==> config.mk <==
export PLATFORM = ihp-sg13g2
export DESIGN_NAME = imem_port_arbiter_flat
export DESIGN_NICKNAME = d
export VERILOG_FILES = /design/src/rtl/imem_port_arbiter_pkg.sv /design/src/rtl/imem_port_arbiter_if.sv /design/src/rtl/imem_port_arbiter.sv /design/src/flat_wrapper.sv
export SDC_FILE = /design/constraint.sdc
export NUM_CORES = 1
export LEC_CHECK = 0
export ABC_AREA = 1
export BUFFER_PORTS_ARGS = -buffer_cell sg13g2_buf_4
export CAP_MARGIN = 0
export CORE_MARGIN = 30
export CORE_UTILIZATION = 34
export CTS_CLUSTER_SIZE = 6
export DETAILED_ROUTE_END_ITERATION = 10
export GPL_TIMING_DRIVEN = 0
export PLACE_DENSITY = 0.93
export RECOVER_POWER = 100
export SYNTH_ARGS = -nofsm -noshare
export SYNTH_HDL_FRONTEND = slang
export SYNTH_SLANG_ARGS = --single-unit
==> constraint.sdc <==
create_clock -name clk -period 0.8 [get_ports clk]
set_input_delay 0.04 -clock clk [delete_from_list [all_inputs] [get_ports clk]]
set_output_delay 0.04 -clock clk [all_outputs]
set_load 0.03 [all_outputs]
==> src/rtl/imem_port_arbiter_pkg.sv <==
// imem_port_arbiter_pkg
//   Shared constants and types for the instruction-memory port arbiter.
//   ADDR_WIDTH/DATA_WIDTH/DATA_BYTES : default memory geometry
//   IMEM_MAX_LOAD_RUN                : default loader burst limit while fetch waits
//   rd_owner_e                       : which requester owns the read in flight
package imem_port_arbiter_pkg;

    localparam int ADDR_WIDTH        = 10;
    localparam int DATA_WIDTH        = 32;
    localparam int DATA_BYTES        = DATA_WIDTH / 8;
    localparam int IMEM_MAX_LOAD_RUN = 4;

    typedef enum logic [1:0] {
        OWN_NONE  = 2'd0,
        OWN_FETCH = 2'd1,
        OWN_LOAD  = 2'd2
    } rd_owner_e;

endpackage

==> src/rtl/imem_port_arbiter_if.sv <==
// imem_port_arbiter_if
//   Bundles the fetch port, loader port and memory-side signals of the
//   instruction-memory arbiter.
//   slave  : the arbiter (takes requests + mem read data, drives grants/returns/mem ctrl)
//   master : the surrounding requesters and memory (the other side)
interface imem_port_arbiter_if #(
    parameter int ADDR_WIDTH = imem_port_arbiter_pkg::ADDR_WIDTH,
    parameter int DATA_WIDTH = imem_port_arbiter_pkg::DATA_WIDTH,
    parameter int DATA_BYTES = imem_port_arbiter_pkg::DATA_BYTES
);
    // fetch port
    logic                  f_req_i;
    logic [ADDR_WIDTH-1:0] f_addr_i;
    logic                  f_gnt_o;
    logic                  f_rvalid_o;
    logic [DATA_WIDTH-1:0] f_rdata_o;
    // loader port
    logic                  l_req_i;
    logic                  l_we_i;
    logic [ADDR_WIDTH-1:0] l_addr_i;
    logic [DATA_WIDTH-1:0] l_wdata_i;
    logic [DATA_BYTES-1:0] l_be_i;
    logic                  l_gnt_o;
    logic                  l_rvalid_o;
    logic [DATA_WIDTH-1:0] l_rdata_o;
    // memory side
    logic [ADDR_WIDTH-1:0] mem_addr_o;
    logic [DATA_WIDTH-1:0] mem_wdata_o;
    logic [DATA_BYTES-1:0] mem_wen_o;
    logic [DATA_WIDTH-1:0] mem_rdata_i;

    modport slave (
        input  f_req_i, f_addr_i,
        output f_gnt_o, f_rvalid_o, f_rdata_o,
        input  l_req_i, l_we_i, l_addr_i, l_wdata_i, l_be_i,
        output l_gnt_o, l_rvalid_o, l_rdata_o,
        output mem_addr_o, mem_wdata_o, mem_wen_o,
        input  mem_rdata_i
    );

    modport master (
        output f_req_i, f_addr_i,
        input  f_gnt_o, f_rvalid_o, f_rdata_o,
        output l_req_i, l_we_i, l_addr_i, l_wdata_i, l_be_i,
        input  l_gnt_o, l_rvalid_o, l_rdata_o,
        input  mem_addr_o, mem_wdata_o, mem_wen_o,
        output mem_rdata_i
    );

endinterface

==> src/rtl/imem_port_arbiter.sv <==
// imem_port_arbiter
//   Shares a single-port, one-cycle-latency instruction memory between the
//   fetch stage (read only) and the loader/debug port (read/write).
//   Grants are combinational; read data is steered back to the requester
//   that owned the read issued in the previous cycle.
//   Ports:
//     clk  : clock
//     rst  : asynchronous, active-low reset
//     bus  : imem_port_arbiter_if.slave (fetch, loader and memory signals)
//   Build option:
//     IMEM_ARB_STARVE_GUARD_EN - after MAX_LOAD_RUN consecutive loader grants
//     with fetch waiting, fetch gets the next slot. Undefined: strict loader
//     priority, no run counter.
module imem_port_arbiter #(
    parameter int ADDR_WIDTH   = imem_port_arbiter_pkg::ADDR_WIDTH,
    parameter int DATA_WIDTH   = imem_port_arbiter_pkg::DATA_WIDTH,
    parameter int DATA_BYTES   = imem_port_arbiter_pkg::DATA_BYTES,
    parameter int MAX_LOAD_RUN = imem_port_arbiter_pkg::IMEM_MAX_LOAD_RUN
) (
    input  logic                 clk,
    input  logic                 rst,
    imem_port_arbiter_if.slave   bus
);
    import imem_port_arbiter_pkg::*;

    logic                  f_gnt, l_gnt;
    logic                  force_f;   // starvation guard hands the slot to fetch
    rd_owner_e             owner_q, owner_d;
    logic [ADDR_WIDTH-1:0] addr_q, addr_d;

`ifdef IMEM_ARB_STARVE_GUARD_EN
    localparam int RUN_W = $clog2(MAX_LOAD_RUN + 1);
    logic [RUN_W-1:0] run_q, run_d;

    assign force_f = bus.f_req_i && (run_q == RUN_W'(MAX_LOAD_RUN));

    // Counts loader wins only while fetch is actually waiting.
    always_comb begin
        run_d = run_q;
        if (!bus.f_req_i || f_gnt) run_d = '0;
        else if (l_gnt)            run_d = run_q + 1'b1;
    end

    always_ff @(posedge clk or negedge rst) begin
        if (!rst) run_q <= '0;
        else      run_q <= run_d;
    end
`else
    assign force_f = 1'b0;
`endif

    // Gated by rst so nothing is granted (and nothing written) in reset.
    assign l_gnt = rst && bus.l_req_i && !force_f;
    assign f_gnt = rst && bus.f_req_i && (!bus.l_req_i || force_f);

    assign bus.f_gnt_o = f_gnt;
    assign bus.l_gnt_o = l_gnt;

    // Address holds its last granted value when idle so the memory sees
    // no spurious address toggles.
    always_comb begin
        addr_d = addr_q;
        if (l_gnt)      addr_d = bus.l_addr_i;
        else if (f_gnt) addr_d = bus.f_addr_i;
    end

    assign bus.mem_addr_o  = addr_d;
    assign bus.mem_wdata_o = bus.l_wdata_i;
    assign bus.mem_wen_o   = (l_gnt && bus.l_we_i) ? bus.l_be_i : '0;

    always_comb begin
        owner_d = OWN_NONE;
        if (f_gnt)                     owner_d = OWN_FETCH;
        else if (l_gnt && !bus.l_we_i) owner_d = OWN_LOAD;
    end

    always_ff @(posedge clk or negedge rst) begin
        if (!rst) begin
            owner_q <= OWN_NONE;
            addr_q  <= '0;
        end else begin
            owner_q <= owner_d;
            addr_q  <= addr_d;
        end
    end

    // Read data is zeroed unless this requester owns the returning read.
    assign bus.f_rvalid_o = (owner_q == OWN_FETCH);
    assign bus.l_rvalid_o = (owner_q == OWN_LOAD);
    assign bus.f_rdata_o  = bus.f_rvalid_o ? bus.mem_rdata_i : '0;
    assign bus.l_rdata_o  = bus.l_rvalid_o ? bus.mem_rdata_i : '0;

endmodule

==> src/flat_wrapper.sv <==
// flat-port wrapper written by rule: the top's interface ports become plain ports
module imem_port_arbiter_flat import imem_port_arbiter_pkg::*;
#(
    parameter int ADDR_WIDTH   = imem_port_arbiter_pkg::ADDR_WIDTH,
    parameter int DATA_WIDTH   = imem_port_arbiter_pkg::DATA_WIDTH,
    parameter int DATA_BYTES   = imem_port_arbiter_pkg::DATA_BYTES,
    parameter int MAX_LOAD_RUN = imem_port_arbiter_pkg::IMEM_MAX_LOAD_RUN
)
  (clk, rst, bus_f_req_i, bus_f_addr_i, bus_f_gnt_o, bus_f_rvalid_o, bus_f_rdata_o, bus_l_req_i, bus_l_we_i, bus_l_addr_i, bus_l_wdata_i, bus_l_be_i, bus_l_gnt_o, bus_l_rvalid_o, bus_l_rdata_o, bus_mem_addr_o, bus_mem_wdata_o, bus_mem_wen_o, bus_mem_rdata_i);
  imem_port_arbiter_if #(.ADDR_WIDTH(ADDR_WIDTH), .DATA_WIDTH(DATA_WIDTH), .DATA_BYTES(DATA_BYTES)) bus_i ();
  input  logic clk;
  input  logic rst;
  input wire logic [$bits(bus_i.f_req_i)-1:0] bus_f_req_i;
  input wire logic [$bits(bus_i.f_addr_i)-1:0] bus_f_addr_i;
  output wire logic [$bits(bus_i.f_gnt_o)-1:0] bus_f_gnt_o;
  output wire logic [$bits(bus_i.f_rvalid_o)-1:0] bus_f_rvalid_o;
  output wire logic [$bits(bus_i.f_rdata_o)-1:0] bus_f_rdata_o;
  input wire logic [$bits(bus_i.l_req_i)-1:0] bus_l_req_i;
  input wire logic [$bits(bus_i.l_we_i)-1:0] bus_l_we_i;
  input wire logic [$bits(bus_i.l_addr_i)-1:0] bus_l_addr_i;
  input wire logic [$bits(bus_i.l_wdata_i)-1:0] bus_l_wdata_i;
  input wire logic [$bits(bus_i.l_be_i)-1:0] bus_l_be_i;
  output wire logic [$bits(bus_i.l_gnt_o)-1:0] bus_l_gnt_o;
  output wire logic [$bits(bus_i.l_rvalid_o)-1:0] bus_l_rvalid_o;
  output wire logic [$bits(bus_i.l_rdata_o)-1:0] bus_l_rdata_o;
  output wire logic [$bits(bus_i.mem_addr_o)-1:0] bus_mem_addr_o;
  output wire logic [$bits(bus_i.mem_wdata_o)-1:0] bus_mem_wdata_o;
  output wire logic [$bits(bus_i.mem_wen_o)-1:0] bus_mem_wen_o;
  input wire logic [$bits(bus_i.mem_rdata_i)-1:0] bus_mem_rdata_i;
  assign bus_i.f_req_i = bus_f_req_i;
  assign bus_i.f_addr_i = bus_f_addr_i;
  assign bus_f_gnt_o = bus_i.f_gnt_o;
  assign bus_f_rvalid_o = bus_i.f_rvalid_o;
  assign bus_f_rdata_o = bus_i.f_rdata_o;
  assign bus_i.l_req_i = bus_l_req_i;
  assign bus_i.l_we_i = bus_l_we_i;
  assign bus_i.l_addr_i = bus_l_addr_i;
  assign bus_i.l_wdata_i = bus_l_wdata_i;
  assign bus_i.l_be_i = bus_l_be_i;
  assign bus_l_gnt_o = bus_i.l_gnt_o;
  assign bus_l_rvalid_o = bus_i.l_rvalid_o;
  assign bus_l_rdata_o = bus_i.l_rdata_o;
  assign bus_mem_addr_o = bus_i.mem_addr_o;
  assign bus_mem_wdata_o = bus_i.mem_wdata_o;
  assign bus_mem_wen_o = bus_i.mem_wen_o;
  assign bus_i.mem_rdata_i = bus_mem_rdata_i;
  imem_port_arbiter #(.ADDR_WIDTH(ADDR_WIDTH), .DATA_WIDTH(DATA_WIDTH), .DATA_BYTES(DATA_BYTES), .MAX_LOAD_RUN(MAX_LOAD_RUN)) u_core (.clk(clk), .rst(rst), .bus(bus_i));
endmodule
Yosys cells after proc, flatten, opt, wreduce, memory -nomap -nowiden
Index checks and enable logic that the tools add are counted.
{ "word_totals": {"mem_bits_ro": 0, "n_memories": 0, "out_inout_bits": 114, "ram_bits": 0, "word_cells": 18, "in_bits": 93, "latch_bits": 0, "regBits": 12} }
{ "classes": {"n_shift": 0, "div": 0, "bitwise": 0, "mul": 0, "n_reduce_logical": 7, "n_lt_le_gt_ge": 0, "addsub": 0, "muxes": 7, "n_eq_ne": 2} }
{ "op_table": {"columns": ["operator", "n"], "rows": [
  ["32-bit two-way mux", 2],
  ["10-bit two-way mux", 2],
  ["1-bit logical AND", 5],
  ["2-bit two-way mux", 2],
  ["4-bit two-way mux", 1],
  ["2-bit by 1-bit equality test with 1-bit output (second input constant)", 1],
  ["2-bit equality test (second input constant)", 1],
  ["1-bit zero test", 2]
]} }

Logic depth before layout (Yosys ltp)
Gate-level depths: netlist of run 1.
{ "depth": {"ltp_word": 4, "depth_mapped": 5, "depth_no_buf": 4} }

Worst setup path after synthesis of run 1
No wires, ideal clock.
{ "synth_timing": {"kind": "reg2out", "from": "register u_core.owner_q[0]", "to": "output port bus_f_rdata_o[10]", "slack_ps": 105, "path_buffers": 1, "stages_incl_launch_ff": 6, "t_arrival_ps": 655, "required_time_ps": 760, "path_cell_list": "dfrbpq_1 inv_2 nor2_2 inv_4 buf_8 nor2_2"} }
{ "synth_between": {"elab_chain_len": 2} }
{ "synth_rtl": {"columns": ["element", "line", "text"], "rows": [
  ["start: declaration", "imem_port_arbiter.sv:28", "rd_owner_e owner_q, owner_d;"],
  ["start signal: assignment", "imem_port_arbiter.sv:82", "owner_q <= owner_d;"],
  ["2-bit by 1-bit equality test with 1-bit output", "imem_port_arbiter.sv:88", "assign bus.f_rvalid_o = (owner_q == OWN_FETCH);"],
  ["named net bus_f_rvalid_o", "flat_wrapper.sv:16", "output wire logic [$bits(bus_i.f_rvalid_o)-1:0] bus_f_rvalid_o;"],
  ["32-bit two-way mux", "imem_port_arbiter.sv:90", "assign bus.f_rdata_o = bus.f_rvalid_o ? bus.mem_rdata_i : '0;"],
  ["end: declaration", "flat_wrapper.sv:17", "output wire logic [$bits(bus_i.f_rdata_o)-1:0] bus_f_rdata_o;"]
]} }
The timed path passes the listed nets, and every way through them passes these cells.

Final worst setup path of run 1
{ "layout_timing": {"from": "register u_core.owner_q[0]", "to": "output port bus_l_rdata_o[1]"} }
{ "layout_between": {"elab_chain_len": 2} }
{ "layout_rtl": {"columns": ["element", "line", "text"], "rows": [
  ["2-bit equality test", "imem_port_arbiter.sv:89", "assign bus.l_rvalid_o = (owner_q == OWN_LOAD);"],
  ["32-bit two-way mux", "imem_port_arbiter.sv:91", "assign bus.l_rdata_o = bus.l_rvalid_o ? bus.mem_rdata_i : '0;"],
  ["end: declaration", "flat_wrapper.sv:25", "output wire logic [$bits(bus_i.l_rdata_o)-1:0] bus_l_rdata_o;"]
]} }
No other way between the ends.

==> results of run 1 <==
[sequential cells by signal, summed over array words and instances, names as in the netlist]
signal	count
u_core.owner_q	2
u_core.addr_q	10
[layout make-up]
type / count / area (sq um) / share of cell area [%]
buffer: 41 / 428 / 6.59
clock buffer: 3 / 43.5 / 0.670
sequential: 12 / 588 / 9.05
multi-input combinational: 124 / 1280 / 19.7
inverter: 48 / 276 / 4.24
timing repair buffer: 218 / 3880 / 59.7
[synth_stat cells (all sizes together)]
cell and number:
inv 48, nor2b 10, buf 43, and3 4
nand3 21, nor3 10, nor2 66, dfrbpq 12
nand2 13
[worst paths after layout]
path | endpoint | slack, ns | startpoint | cells after the start
min in group asynchronous | u_core.owner_q[1] | 0.21 | rst | 2
max reg2reg | u_core.addr_q[0] | 0.18 | u_core.addr_q[0] | 3
max in group asynchronous | u_core.addr_q[3] | 0.24 | rst | 4
max | bus_l_rdata_o[1] | -0.25 | u_core.owner_q[0] | 7
min | u_core.owner_q[1] | 0.03 | bus_l_we_i | 2
min reg2reg | u_core.addr_q[9] | 0.35 | u_core.addr_q[9] | 2
[repair_timing]
action	in CTS	in global routing
endpoints found under the setup margin	89	78
setup buffers	23	14
hold endpoints to repair	0	0
pin swaps	12	19
gates resized for setup	166	34
[through the flow]
stage / total power [uW] / instance area (sq um) / hold WS (ns) / utilization [%]
3_5_place_dp: 1920 / 5010 / 0.192 / 72.5
2_1_floorplan: 1370 / 2380 / 0.0959 / -
4_1_cts: 2450 / 6460 / 0.0122 / 93.6
5_1_grt: 2660 / 6500 / 0.0249 / 94.1
3_3_place_gp: 1880 / 4910 / 0.190 / 71.0
6_report: 2600 / 6500 / 0.0307 / 94.1
[power breakdown]
part | switching (uW) | internal, uW
registers | 19.7 | 893
clock network | 139 | 138
logic | 699 | 714
total | 858 | 1750
[layer usage]
layer | vias to the layer above | routed length (um) | track usage [%]
Metal1 | 1084 | - | -
Metal2 | 1332 | 11400 | 31.1
Metal3 | 241 | 7080 | 14.0
Metal4 | 4 | 2320 | 0.227
Metal5 | - | 13 | 0
[cells by family after synthesis]
kind of cell           count (synthesis)
AND/OR/NAND/NOR                      124
buffers and inverters                 91
flip-flops                            12
==> results by group, run 1 <==
Outcome
  – Outcome: complete, but fails checks
  – Failing checks: setup timing

Clock tree
  – TritonCTS buffer count: 3
  – Clk slew on worst S/H paths: 0.05 ns
  – Clock Tree Buf Depth: 2
  – CTS tree: built
  – H-tree depth: 1
  – Clock Tree Root: buf_4
  – Clock Latency Late Sink: 0.17 ns
  – CTS Sinks: 12
  – Post-CTS Hold Buffers: 0

Critical path
  – Cell Chain, Critical Path: inv_2, nand2_2, buf_1, buf_1, buf_1, nor2_2, buf_8
  – Largest stage delay on the critical path: about 0.19 ns
  – CP max-delay cell: dfrbpq_1
  – Buf+Inv Stages, Crit Path: 5
  – WS Path Type: reg2out
  – Crit path required time: between 0.7 and 0.8 ns
  – Startpoint types: flip-flop
  – Crit end category: output pin
  – Max FO, Critical Path: 5
  – Critical Path AT: between 1 and 1.5 ns
  – Family with the most delay on the worst path: buffers and inverters
  – Most frequent CP cell: buf_1

Finish
  – Area grow syn2layout: 173%
  – Most common cell after layout, fill and taps aside: buf_8
  – Fin cells: roughly 450
  – N_diodes: 0
  – # nets final: ~540
  – Commonest cells after routing, fill and taps aside: 91 x buf_8, 79 x buf_1, 73 x buf_4
  – Proportion of layout cells with a drive suffix above 1: between 50% and 60%
  – Fillers: approximately 90

Floorplanning
  – Die Ht: ~140 um
  – Tap Count: 0
  – Row count: 22
  – Die area: a little over 20000 sq um
  – Total I/O pin count: ~210
  – Die Width: between 100 and 150 um
  – Core box area: about 6900 sq um
  – Initial Util: 34.5%

Logic synthesis
  – Synth area leader: dfrbpq_1
  – Yosys warns: 1
  – Syn_nets: 320
  – Mapped Cells: between 200 and 250
  – Xor/xnor cell area share of the yosys netlist: 0%
  – Synth cell types: 16
  – Synth area leaders: dfrbpq_1 25%, nor2_2 14%, nor2_1 11%, inv_1 10%, buf_1 9.8%
  – Sequential share of the synthesized area: between 20 and 25%
  – Post-synthesis simple-gate area fraction: around 47%
  – Top-area cell type share of the netlist area: about 25%
  – Avg Cell Area, Syn: 10.5 sq um
  – Post-synthesis compound-gate area fraction: 0%
  – Largest family of logic cells by synthesized area: simple AND/OR/NAND/NOR gates
  – Mux share of post-synthesis cell area: 0%
  – Seq cells post-synth: 12
  – Synth Cell Area: roughly 2400 sq um

STA
  – Minimum clock period after layout: 1.05 ns
  – Fmax: ~950 MHz
  – Final Cycle Share: 131%
  – Worst slew pin tran: roughly 0.21 ns
  – Max-fanout violation count: 0
  – RSZ-0062 raised after global routing: true
  – Rel. slew slack: slightly above 90%
  – Final TNS setup: -15.67 ns
  – Setup violators final: between 80 and 90
  – Final Max Tran Viols: 0
  – Final setup margin: -0.248 ns
  – Clock Skews: 0 ns
  – Hold Vio Cnt, Final: 0

Route
  – DR pass1 iterations: 4
  – Routed via count: between 2000 and 3000
  – DR DRC count: 0
  – Initial DRC count: about 300
  – Avg WL per Cell: approximately 47 um
  – Routed Antenna Nets: 0
  – Via/cell ratio: around 6.0
  – Routed WL: approximately 21 mm

Placed design
  – IO Port Bufs: between 150 and 200
  – Post-DP HPWL: 12.3 mm
  – DP Cell Count: ~420
  – RePlAce Congestion: a little over 0.6
  – Post-place setup slack: -0.498 ns

Pwr
  – VDD IR max: approximately 6.3 mV
  – Power density over cell area: ~400 nW/um^2
  – LEAKAGE: about 0.16 uW

GRT
  – Grt total ovfl: 0
  – Gr usage total: between 10 and 15%
  – Largest net degree at the start of global routing: 9
  – First-pass GRT wire length: between 20 and 25 mm
  – Vias in the first global route: roughly 2300
  – Initial antenna violation count: 0

Min path
  – Hold Crit Class: in2reg

Job
  – Max_cap viols: 0
(Power assumes the default switching activity.)
==> run 2: changes to the inputs <==
--- a/config.mk
+++ b/config.mk
@@ -6,14 +6,14 @@
 export NUM_CORES = 1
 export LEC_CHECK = 0
 export ABC_AREA = 1
-export BUFFER_PORTS_ARGS = -buffer_cell sg13g2_buf_4
 export CAP_MARGIN = 0
 export CORE_MARGIN = 30
-export CORE_UTILIZATION = 34
+export CORE_UTILIZATION = 50
 export CTS_CLUSTER_SIZE = 6
 export DETAILED_ROUTE_END_ITERATION = 10
+export DONT_BUFFER_PORTS = 1
 export GPL_TIMING_DRIVEN = 0
-export PLACE_DENSITY = 0.93
+export PLACE_DENSITY = 0.75
 export RECOVER_POWER = 100
 export SYNTH_ARGS = -nofsm -noshare
 export SYNTH_HDL_FRONTEND = slang
==> run 2 against run 1 <==
- the run still ends with setup timing unresolved
- register-to-register slack is essentially flat
- via count is 45% lower
- clock skew unchanged
- non-clock buffer count decreased by 187
- hold slack improved by 0.17 ns
- cell area fell by 50%
- total power is 31% lower
- maximum frequency increased by 1.0%
- sequential share of layout area grew 9.1 points
- sequential cell count unchanged
- combinational power fell by 50%
- clock-buffer cell count is the same
==> results by group, run 2 (synthesized netlist as in run 1, its figures left out) <==
Route
  – DR DRC count: 0
  – Routed via count: between 1000 and 1500
  – Routed WL: ~12 mm
  – Via/cell ratio: approximately 5.6
  – Routed Antenna Nets: 0
  – Initial DRC count: 82
  – Avg WL per Cell: around 47 um
  – DR pass1 iterations: 4

Pwr
  – Total Power: between 1500 and 2000 uW
  – Power density over cell area: 553 nW/um^2
  – Share of power burned in registers: 50.2%
  – Gate power share: about two fifths
  – LEAKAGE: about 0.12 uW
  – VDD IR max: 6.16 mV
  – Clk pwr share: a little over a tenth
  – Switching Fraction: about 34%
  – Internal power contribution: 1190 uW
  – Switching power: slightly above 600 uW

Critical path
  – Buf+Inv Stages, Crit Path: 4
  – Largest stage delay on the critical path: 0.19 ns
  – Cell Chain, Critical Path: inv_2, nor2_2, inv_4, buf_8, buf_16, nor2_2
  – Family with the most delay on the worst path: simple AND/OR/NAND/NOR gates
  – Max FO, Critical Path: 8
  – Startpoint types: flip-flop
  – CP max-delay cell: dfrbpq_1
  – Crit path required time: between 0.7 and 0.8 ns
  – Crit end category: output pin
  – Critical Path AT: 1.00 ns
  – Most frequent CP cell: nor2_2
  – WS Path Type: reg2out

Floorplanning
  – Die area: about 17000 sq um
  – Die Ht: between 100 and 150 um
  – Initial Util: around half
  – Total I/O pin count: a little over 200
  – Tap Count: 0
  – Core box area: 4670 sq um
  – Die Width: between 100 and 150 um
  – Row count: 18

Clock tree
  – Clock Tree Root: buf_2
  – CTS Sinks: 12
  – Clk slew on worst S/H paths: 0.06 ns
  – Clock Latency Late Sink: about 0.16 ns
  – CTS tree: built
  – H-tree depth: 1
  – Clock Tree Buf Depth: 2
  – TritonCTS buffer count: 3

Finish
  – Fillers: around 230
  – Largest regs: u_core.addr_q: 10 flops, u_core.owner_q: 2 flops
  – Max FFs per register: 10
  – Commonest cells after routing, fill and taps aside: 65 x nor2_2, 45 x inv_1, 45 x buf_1
  – N_diodes: 0
  – Top reg by flops: u_core.addr_q
  – Most common cell after layout, fill and taps aside: nor2_2
  – # nets final: between 300 and 400
  – Proportion of layout cells with a drive suffix above 1: a little under two fifths
  – Area grow syn2layout: 36.8%

GRT
  – Initial antenna violation count: 0
  – Vias in the first global route: between 1000 and 1500
  – Gr usage total: around 9%
  – First-pass GRT wire length: about 15 mm
  – Grt total ovfl: 0
  – Largest net degree at the start of global routing: 13

Outcome
  – Outcome: complete, but fails checks
  – Failing checks: setup timing

STA
  – Final Cycle Share: 130%
  – Setup violators final: between 70 and 80
  – Final setup margin: -0.237 ns
  – Final Max Tran Viols: 0
  – Clock Skews: 0 ns
  – Hold Vio Cnt, Final: 0
  – Max-fanout violation count: 0
  – Worst slew pin tran: around 0.24 ns
  – Rel. slew slack: 90.3%
  – RSZ-0062 raised after global routing: true
  – Fmax: 964 MHz
  – Minimum clock period after layout: roughly 1.0 ns
  – Final TNS setup: -13.17 ns

Min path
  – Hold Crit Class: in2out

Placed design
  – Post-DP HPWL: ~9.6 mm
  – IO Port Bufs: 0
  – RePlAce Congestion: ~0.64

Job
  – Max_cap viols: 0
==> run 2: what timing repair did <==
item	in CTS	in global routing
setup buffers	8	8
pin swaps	17	23
hold buffers	2	0
setup endpoints to repair	64	65
hold endpoints to repair	13	0
resized for setup	71	18
==> run 2: per-stage QoR <==
stage | utilization [%] | cell area (sq um) | hold slack [ns] | worst slack (ns) | std cells
after global routing | 69.7 | 3260 | 0.208 | -0.315 | 259
after CTS | 65.5 | 3060 | 0.207 | -0.256 | 252
final | 69.7 | 3260 | 0.202 | -0.237 | 259
after detailed placement | 52.8 | 2470 | 0.0991 | -0.200 | 239
after global placement | 51.0 | 2380 | 0.100 | -0.00156 | 227
after floorplan | - | 2380 | 0.0959 | 0.105 | 227
==> run 2: area by class of cell <==
class | count | area (sq um) | area share, %
inverter | 48 | 281 | 8.64
clock buffer | 3 | 27.2 | 0.836
buffer | 43 | 470 | 14.4
timing repair buffer | 29 | 650 | 19.9
sequential | 12 | 590 | 18.1
multi-input combinational | 124 | 1240 | 38.1
==> run 2: routing by layer <==
layer	wire length (um)	track usage (%)	vias to the layer above
Metal2	6750	23.7	707
Metal5	0	0	-
Metal1	-	-	708
Metal4	392	0.114	0
Metal3	4980	12.6	44
==> run 2: worst paths after layout <==
path                       cells past startpoint  slack (ns)              start                 end
max in group asynchronous                      2        0.15                rst    u_core.addr_q[0]
hold reg to reg                                2        0.49   u_core.addr_q[2]    u_core.addr_q[2]
setup / recovery                               6       -0.24  u_core.owner_q[0]   bus_f_rdata_o[17]
hold / removal                                 1        0.20   bus_l_wdata_i[8]  bus_mem_wdata_o[8]
setup reg to reg                               2        0.18   u_core.addr_q[0]    u_core.addr_q[0]
min in group asynchronous                      2        0.51                rst   u_core.owner_q[1]
==> run 2: power by group through the flow <==
stage	combinational [uW]	clock [uW]	sequential, uW
after floorplan	457	0	913
after global placement	538	0	916
after detailed placement	551	0	917
after CTS	663	200	903
after global routing	746	219	906
final	705	192	903
